**src/rtl/mmio_led_timer_responder.sv**
```systemverilog
// Data-memory bus target exposing an RGB/LED PWM duty register and free-running
// microsecond / millisecond counters at three fixed word addresses.
module mmio_led_timer_responder #(
    parameter int unsigned CLK_FREQ_HZ = 12000000,
    parameter logic [31:0] LEDS_ADDR   = 32'hFFFFFFFC,
    parameter logic [31:0] MILLIS_ADDR = 32'hFFFFFFF8,
    parameter logic [31:0] MICROS_ADDR = 32'hFFFFFFF4
) (
    input  logic        clk,
    input  logic        reset,
    input  logic [2:0]  funct3,
    input  logic        dmem_wren,
    input  logic [31:0] dmem_address,
    input  logic [31:0] dmem_data_in,
    output logic [31:0] dmem_data_out,
    output logic        dmem_hit,
    output logic        led,
    output logic        red,
    output logic        green,
    output logic        blue
);

    localparam int unsigned US_DIV  = CLK_FREQ_HZ / 1000000;
    localparam int          PRESC_W = (US_DIV > 1) ? $clog2(US_DIV) : 1;
    localparam logic [PRESC_W-1:0] US_LAST = PRESC_W'(US_DIV - 1);
    localparam logic [9:0]  MS_LAST = 10'd999;

    localparam logic [2:0] F3_B  = 3'b000;
    localparam logic [2:0] F3_H  = 3'b001;
    localparam logic [2:0] F3_W  = 3'b010;
    localparam logic [2:0] F3_BU = 3'b100;
    localparam logic [2:0] F3_HU = 3'b101;

    logic [31:0]        leds_q, leds_d;
    logic [7:0]         pwm_cnt_q, pwm_cnt_d;
    logic [PRESC_W-1:0] us_presc_q, us_presc_d;
    logic [9:0]         ms_presc_q, ms_presc_d;
    logic [31:0]        micros_q, micros_d;
    logic [31:0]        millis_q, millis_d;
    logic [31:0]        data_out_q, data_out_d;
    logic               hit_q, hit_d;
    logic [3:0]         pwm_q, pwm_d;

    logic        hit_leds, hit_millis, hit_micros;
    logic [1:0]  offset;
    logic [3:0]  lane_we;
    logic [31:0] wdata;
    logic [31:0] word_sel;
    logic [31:0] shifted;
    logic        us_tick;

    always_comb begin
        hit_leds   = (dmem_address[31:2] == LEDS_ADDR[31:2]);
        hit_millis = (dmem_address[31:2] == MILLIS_ADDR[31:2]);
        hit_micros = (dmem_address[31:2] == MICROS_ADDR[31:2]);
        offset     = dmem_address[1:0];
    end

    // Byte-lane enables; misaligned halves/words and unsupported sizes give no lanes.
    always_comb begin
        lane_we = 4'b0000;
        if (dmem_wren && hit_leds) begin
            case (funct3)
                F3_B: lane_we = 4'b0001 << offset;
                F3_H: if (!offset[0]) lane_we = offset[1] ? 4'b1100 : 4'b0011;
                F3_W: if (offset == 2'b00) lane_we = 4'b1111;
                default: lane_we = 4'b0000;
            endcase
        end
        wdata = dmem_data_in << {offset, 3'b000};
    end

    always_comb begin
        leds_d = leds_q;
        for (int i = 0; i < 4; i++) begin
            if (lane_we[i]) leds_d[8*i +: 8] = wdata[8*i +: 8];
        end
    end

    // Load path reads the pre-edge register values, giving read-before-write.
    always_comb begin
        word_sel = 32'h0;
        if (hit_leds)        word_sel = leds_q;
        else if (hit_millis) word_sel = millis_q;
        else if (hit_micros) word_sel = micros_q;
        shifted = word_sel >> {offset, 3'b000};
        hit_d   = hit_leds | hit_millis | hit_micros;
        case (funct3)
            F3_B:    data_out_d = {{24{shifted[7]}}, shifted[7:0]};
            F3_H:    data_out_d = {{16{shifted[15]}}, shifted[15:0]};
            F3_BU:   data_out_d = {24'h0, shifted[7:0]};
            F3_HU:   data_out_d = {16'h0, shifted[15:0]};
            default: data_out_d = shifted;
        endcase
        if (!hit_d) data_out_d = 32'h0;
    end

    always_comb begin
        us_tick    = (us_presc_q == US_LAST);
        us_presc_d = us_tick ? '0 : us_presc_q + 1'b1;
        micros_d   = micros_q + {31'h0, us_tick};
        ms_presc_d = ms_presc_q;
        millis_d   = millis_q;
        if (us_tick) begin
            if (ms_presc_q == MS_LAST) begin
                ms_presc_d = 10'd0;
                millis_d   = millis_q + 32'd1;
            end else begin
                ms_presc_d = ms_presc_q + 10'd1;
            end
        end
    end

    // Channel i takes its duty from byte lane i: blue, green, red, led.
    always_comb begin
        pwm_cnt_d = pwm_cnt_q + 8'd1;
        for (int i = 0; i < 4; i++) begin
            pwm_d[i] = (pwm_cnt_q < leds_q[8*i +: 8]);
        end
    end

    always_ff @(posedge clk) begin
        if (reset) begin
            leds_q     <= 32'h0;
            pwm_cnt_q  <= 8'h0;
            us_presc_q <= '0;
            ms_presc_q <= 10'd0;
            micros_q   <= 32'h0;
            millis_q   <= 32'h0;
            data_out_q <= 32'h0;
            hit_q      <= 1'b0;
            pwm_q      <= 4'b0000;
        end else begin
            leds_q     <= leds_d;
            pwm_cnt_q  <= pwm_cnt_d;
            us_presc_q <= us_presc_d;
            ms_presc_q <= ms_presc_d;
            micros_q   <= micros_d;
            millis_q   <= millis_d;
            data_out_q <= data_out_d;
            hit_q      <= hit_d;
            pwm_q      <= pwm_d;
        end
    end

    assign dmem_data_out = data_out_q;
    assign dmem_hit      = hit_q;
    assign blue          = pwm_q[0];
    assign green         = pwm_q[1];
    assign red           = pwm_q[2];
    assign led           = pwm_q[3];

endmodule

```
**config.mk**
```make
export PLATFORM = ihp-sg13g2
export DESIGN_NAME = mmio_led_timer_responder
export DESIGN_NICKNAME = d
export VERILOG_FILES = /design/src/rtl/mmio_led_timer_responder.sv
export SDC_FILE = /design/constraint.sdc
export NUM_CORES = 1
export LEC_CHECK = 0
export ABC_AREA = 1
export BUFFER_PORTS_ARGS = -buffer_cell sg13g2_buf_2
export CAP_MARGIN = 5
export CORE_AREA = 17 17 213 216
export DETAILED_ROUTE_END_ITERATION = 8
export DIE_AREA = 0 0 230 233
export SYNTH_ARGS = -nofsm -noshare
export SYNTH_HDL_FRONTEND = slang
export SYNTH_SLANG_ARGS = --single-unit
export TNS_END_PERCENT = 5
```
**constraint.sdc**
```tcl
create_clock -name clk -period 2.3 [get_ports clk]
set_input_delay 0.46 -clock clk [delete_from_list [all_inputs] [get_ports clk]]
set_output_delay 0.46 -clock clk [all_outputs]
set_load 0.005 [all_outputs]
```
==> impl_metrics.csv, run 1 <==
group,metric,value,unit
critical_path,crit_slowest_cell,"dfrbpq_2",
outcome,outcome,"complete, but fails checks",
sta,hold_ws,267,ps
synthesis,syn_inst,1083,
grt,antenna_found_initial,0,
cts,cts_tree,"built",
place,post_dp_cell_area,17700,um^2
grt,gr-total-overflow,0,
finish,final_cell_area,19300,um^2
routing,wl_per_cell,23.5,um
synthesis,synth_cell_type_count,31,
synthesis,synth_comb_area_leader,"simple AND/OR/NAND/NOR gates",
pwr,p_clk_share,43.6,%
die,initial_core_util,39.6,%
sta,min_period,2320,ps
routing,antenna_left,0,
sta,worst_slack,-19.0,ps
routing,routed.top_layer,"Metal5",
cts,clock_sinks,155,
cts,clock_latency,380,ps
critical_path,crit_buf_inv,2,
synthesis,netlist_area,15200,um^2
sta,fmax,431,MHz
grt,grt_max_degree,17,
critical_path,endpoint_kind,"flip-flop",
place,io_buffers,106,
synthesis,yosys.area.top_type,"dfrbpq_1",
critical_path,required,2540,ps
sta,relSlewSlack,85.8,%
grt,grt.total_usage,8.37,%
finish,final_nets,1528,
cts,cts.clk_slew.worst_paths,20,ps
finish,n_fill_cell,2298,
finish,antenna_cells,0,
routing,wirelength,34.3,mm
sta,totalNegativeSetupSlack,-25.7,ps
critical_path,critical_path.most_common_cell,"nand2_2",
routing,drt_iter0_drc,484,
sta,hold_viol_final,0,
place,dpl.hpwl,27.9,mm
cts,cts_root_buf,"buf_8",
finish,register_area,7600,um^2
pwr,power_per_cell_area,354,nW/um^2
synthesis,synthMuxAreaShare,0,%
finish,area_growth,27.3,%
place,gp_congestion,0.476,
min_path,hold_path.class,"flip-flop to flip-flop",
finish,drive_gt1_share,13.5,%
sta,rsz0062_at_grt,"yes",
routing,dr.pass1.iters,5,
pwr,pwr-share-comb,2.9,%
pwr,swShare,15.5,%
synthesis,synth_compound_area_share,14.7,%
job,max_cap_violations,0,
critical_path,critPathMaxStageDelay,190,ps
pwr,p_leak,1270,nW
critical_path,critical_path_peak_fanout,3,
cts,clk_path_buf_depth,3,
sta,worstMarginPinSlew,356,ps
critical_path,crit_chain,"nand2_2 > nor3_2 > buf_2 > nand2_2 > nor2_2 > nand2_2 > nor2_2 > nand4_1 > nor2_2 > nand2_2 > nor3_2 > nand2_2 > inv_2 > nand3_1 > nor3_2 > nand4_1 > nor3_2 > nand4_1 > nand2_1 > nand2_1 > nor2_1",
pwr,p_seq_share,53.5,%
pwr,ir_drop,6910,uV
routing,viasPerCell,5.54,
routing,metal3_length,15.4,mm
cts,cts_buffers,49,
critical_path,cp-start-kind,"flip-flop",
synthesis,ys_seq_elements,155,
synthesis,synth_xor_area_share,0.191,%
pwr,p_int,5.79,mW
die,dieHeight,233,um
pwr,netSwitchingPower,1.06,mW
cts,cts_max_level,5,
pwr,power,6.86,mW
critical_path,crit_arrival,2560,ps
grt,grt_pass1_vias,8242,
synthesis,synth-simple-area-share,27.4,%
sta,drv_fanout,1,
synthesis,synth_area_leaders,"dfrbpq_1 (50%), nand2_1 (8.6%), nor2_1 (6.1%)",
synthesis,yosysWarnings,1,
grt,grt_pass1_wl,52.6,mm
routing,drcViolationCount,0,
cts,ctsHoldBuffers,0,
synthesis,synth_top_area_share,50.0,%
die,dieArea,53600,um^2
die,io_pins,107,
die,fp-row-count,52,
die,core-area,38400,um^2
die,tap-cell-count,0,
routing,vias,8097,
outcome,violations,"max-fanout violations, negative setup slack",
sta,period_share,101,%
synthesis,ys.flop_type,"dfrbpq_1",
finish,multiInputGateArea,6490,um^2
die,die_w,230,um
critical_path,cpLargestDelayFamily,"simple AND/OR/NAND/NOR gates",
routing,wl_metal2,17.8,mm
sta,final-max-slew-violation-count,0,
synthesis,avgSynthCellArea,14.0,um^2
sta,fin_worst_skew,13.9,ps
sta,setup_viol,2,
routing,dr_wl_metal4,1.06,mm
critical_path,criticalPathCategory,"flip-flop to flip-flop",
synthesis,yosysSeqAreaShare,50.0,%
Yosys cell counts, types with 2 or more instances:
cell and count:
xnor2_1 2, nor2b_1 16, dfrbpq_1 155, o21ai_1 81, and2_1 6, a221oi_1 13, and3_1 2, nand2_2 5
a22oi_1 44, nor3_2 5, buf_1 53, nand2_1 179, nand2b_1 13, nor2b_2 3, a21oi_1 85, nor2_2 3
a21o_1 5, nor3_1 75, nand3_1 49, nor2_1 128, inv_1 134, nand4_1 16, nor4_1 3
registers in the layout, summed over array words and instances (netlist names):
| name | cells |
|---|---|
| pwm_q | 4 |
| ms_presc_q | 10 |
| millis_q | 32 |
| micros_q | 32 |
| leds_q | 32 |
| pwm_cnt_q | 8 |
| dmem_hit | 1 |
| us_presc_q | 4 |
| dmem_data_out | 32 |
cell type report:
type                    count  area share (%)
multi-input cells         736            33.5
flip-flops and latches    155            39.3
clock inverters             5           0.141
clock buffers              49            7.77
repair buffers            225            9.60
tie cells                 155            5.81
inverters                 136            3.86
routing by layer:
metal	track usage, %	up-vias
Metal5	0	-
Metal4	0.0800	4
Metal1	-	4317
Metal2	20.0	3611
Metal3	13.9	165
per-stage QoR:
stage,setup WS [ps],instances,util [%]
floorplan,3.64,1237,-
global placement,-12.6,1393,46.0
detailed placement,-38.7,1393,46.0
CTS,38.4,1448,50.0
global route,-245,1461,50.4
finish,-19.0,1461,50.4
power by group through the flow:
stage / logic (mW) / registers, mW / clock network [mW]
global placement: 0.191 / 3.70 / 0
detailed placement: 0.192 / 3.70 / 0
CTS: 0.192 / 3.66 / 3.02
global route: 0.224 / 3.66 / 3.15
finish: 0.197 / 3.67 / 2.99
floorplan: 0.116 / 3.69 / 0
cell families after synthesis:
kind of cell / after synthesis
simple gates: 506
compound gates: 228
buf+inv: 191
flops: 155
xor+xnor: 2
other cells: 1
worst paths after layout:
path | startpoint | end | slack (ps) | cells after the start
worst min-delay path | us_presc_q[0] | us_presc_q[0] | 270 | 1
worst min register to register | us_presc_q[0] | us_presc_q[0] | 270 | 1
worst max-delay path | us_presc_q[0] | millis_q[31] | -20 | 21
worst max register to register | us_presc_q[0] | millis_q[31] | -20 | 21
placed cells by master (no fill, tap or decap), types with 4 or more instances in the layout:
cell	count
a21o_1	5
buf_16	16
nand2_2	11
dfrbpq_1	152
inv_1	139
nor2b_1	15
nor2_1	127
buf_8	34
o21ai_1	81
nand4_1	16
nor2b_2	4
buf_1	112
nor3_1	70
a22oi_1	44
a221oi_1	13
nand2_1	173
a21oi_1	85
and2_1	6
nand3_1	49
buf_2	111
nor3_2	10
nand2b_1	13
nor2_2	4
tiehi	155
timing repair:
item,CTS,global route
pin swaps,0,11
resized for setup,0,15
setup buffers,1,13
hold endpoints to repair,0,0
setup endpoints to repair,1,17
worst reg2reg max path, stage by stage (launching register included):
cell	delay, ps
dfrbpq_2	190
nand2_2	60
nor3_2	120
buf_2	120
nand2_2	50
nor2_2	80
nand2_2	70
nor2_2	80
nand4_1	150
nor2_2	110
nand2_2	70
nor3_2	120
nand2_2	60
inv_2	40
nand3_1	100
nor3_2	130
nand4_1	170
nor3_2	150
nand4_1	160
nand2_1	60
nand2_1	50
nor2_1	60
(Power assumes the default switching activity.)
==> run 2: changes to the inputs <==
CORE_AREA = 17 17 240 243   (was 17 17 213 216)
DIE_AREA = 0 0 257 260   (was 0 0 230 233)
==> impl_metrics.csv, run 2 (synthesis results as in run 1) <==
group,metric,value,unit
critical_path,r2r-end,"micros_q[6]",
place,dpl.hpwl,28.9,mm
critical_path,critical_path_peak_fanout,3,
finish,final_util,39.1,%
critical_path,crit_arrival,2540,ps
cts,cts_buffers,49,
critical_path,crit_buf_inv,17,
cts,ctsHoldBuffers,0,
critical_path,crit_chain,"nand2_2 > nor3_2 > nand4_1 > buf_1 > nor4_2 > buf_1 > buf_1 > buf_1 > buf_1 > buf_1 > buf_1 > buf_1 > buf_1 > buf_1 > buf_1 > buf_1 > buf_1 > buf_1 > buf_1 > buf_1 > buf_2 > o21ai_1 > a21oi_1",
sta,totalNegativeSetupSlack,-5.73,ps
critical_path,cpLargestDelayFamily,"buffers and inverters",
grt,grt_pass1_vias,8169,
routing,wirelength,35.7,mm
cts,cts_root_buf,"buf_8",
min_path,hp-start,"dmem_data_in[4]",
grt,grt.total_usage,6.90,%
sta,worst_slack,-5.73,ps
pwr,p_leak,1970,nW
die,dieHeight,260,um
critical_path,r2r_start,"us_presc_q[1]",
job,max_cap_violations,0,
die,fp-row-count,59,
outcome,outcome,"complete, but fails checks",
cts,cts_max_level,5,
pwr,ir_drop,9580,uV
routing,antenna_left,0,
routing,metal3_length,16.4,mm
routing,dr_wl_metal4,1.75,mm
grt,grt_pass1_wl,53.8,mm
critical_path,endpoint_kind,"flip-flop",
pwr,power_per_cell_area,354,nW/um^2
routing,viasPerCell,5.60,
finish,drive_gt1_share,13.7,%
die,core-area,49700,um^2
place,post_dp_cell_area,17700,um^2
place,gp_congestion,0.511,
sta,fmax,434,MHz
finish,most-common-layout-cells,"nand2_1 (173), tiehi (155), dfrbpq_1 (152)",
die,tap-cell-count,0,
critical_path,crit_slowest_cell,"nand4_1",
sta,fin_worst_skew,7.22,ps
finish,area_growth,27.8,%
finish,final_cell_area,19400,um^2
sta,hold_viol_final,0,
cts,clock_sinks,155,
die,io_pins,107,
cts,clock_latency,370,ps
critical_path,critical_path.most_common_cell,"buf_1",
sta,hold_ws,279,ps
place,io_buffers,106,
min_path,worstHoldEndpoint,"leds_q[4]",
grt,antenna_found_initial,1,
min_path,holdPathStages,3,
die,dieArea,66800,um^2
critical_path,required,2540,ps
routing,wl_metal2,17.5,mm
cts,clk_path_buf_depth,3,
critical_path,startpoint,"us_presc_q[1]",
sta,min_period,2310,ps
routing,wl_per_cell,24.3,um
grt,grt_max_degree,17,
critical_path,cp-start-kind,"flip-flop",
pwr,power,6.88,mW
routing,drt_iter0_drc,461,
finish,final_nets,1537,
routing,vias,8236,
routing,drcViolationCount,0,
cts,cts.clk_slew.worst_paths,30,ps
routing,dr.pass1.iters,4,
critical_path,critPathMaxStageDelay,210,ps
grt,gr-total-overflow,0,
sta,drv_fanout,1,
sta,relSlewSlack,83.5,%
finish,final_common_cell,"nand2_1",
die,initial_core_util,30.6,%
finish,antenna_cells,0,
critical_path,reg2reg_slack,-6,ps
sta,period_share,100,%
sta,setup_viol,1,
cts,cts_tree,"built",
sta,final-max-slew-violation-count,0,
sta,rsz0062_at_grt,"yes",
critical_path,rr_worst_depth,23,
outcome,violations,"max-fanout violations, negative setup slack",
die,die_w,257,um
sta,worstMarginPinSlew,414,ps
finish,n_fill_cell,3172,
critical_path,criticalPathCategory,"flip-flop to flip-flop",
min_path,hold_path.class,"input port to flip-flop",
-- run 2: final cells by class --
class,count,area [um^2],share of cell area (%)
sequential,155,7600,39.1
clock inverter,5,27.2,0.140
timing repair buffer,234,1920,9.91
tie,155,1120,5.79
clock buffer,49,1500,7.75
inverter,136,748,3.85
multi-input combinational,736,6490,33.4
-- run 2: repair_timing --
action / in CTS / in global routing
setup buffers: 0 / 18
setup endpoints to repair: 0 / 17
gates resized for setup: 0 / 15
-- run 2: routing by layer --
layer,GRT usage [%],part of all wire (%)
Metal5,0,0
Metal4,0.329,4.9
Metal3,11.6,46
Metal2,16.1,49
-- run 2: worst max-delay path by stage --
| stage | end | slack (ps) | cells after the start |
|---|---|---|---|
| after floorplan | millis_q[31] | 4 | 20 |
| after global placement | dmem_data_out[26] | 90 | 15 |
| after detailed placement | dmem_data_out[18] | -30 | 15 |
| after CTS | millis_q[30] | 40 | 23 |
| after global routing | micros_q[6] | -210 | 23 |
| final | micros_q[6] | -6 | 23 |
-- run 2: report_power, final --
group,switching [mW],total (mW),internal [mW]
clock network,0.945,3.01,2.07
logic,0.131,0.197,0.0660
registers,0.00569,3.67,3.66
total,1.08,6.88,5.79
-- run 2: per-stage QoR --
step,cells,worst slack (ps)
2_1_floorplan,1237,3.64
4_1_cts,1453,40.3
3_5_place_dp,1399,-31.9
3_3_place_gp,1399,90.7
5_1_grt,1470,-205
6_report,1470,-5.73
-- run 2: worst reg2reg max path: stages (launching register included) --
cell and delay [ps]:
dfrbpq_2 190, nand2_2 60, nor3_2 110, nand4_1 220
buf_1 120, nor4_2 150, buf_1 110, buf_1 60
buf_1 70, buf_1 60, buf_1 60, buf_1 60
buf_1 70, buf_1 70, buf_1 70, buf_1 60
buf_1 70, buf_1 70, buf_1 70, buf_1 80
buf_1 80, buf_2 90, o21ai_1 60, a21oi_1 90
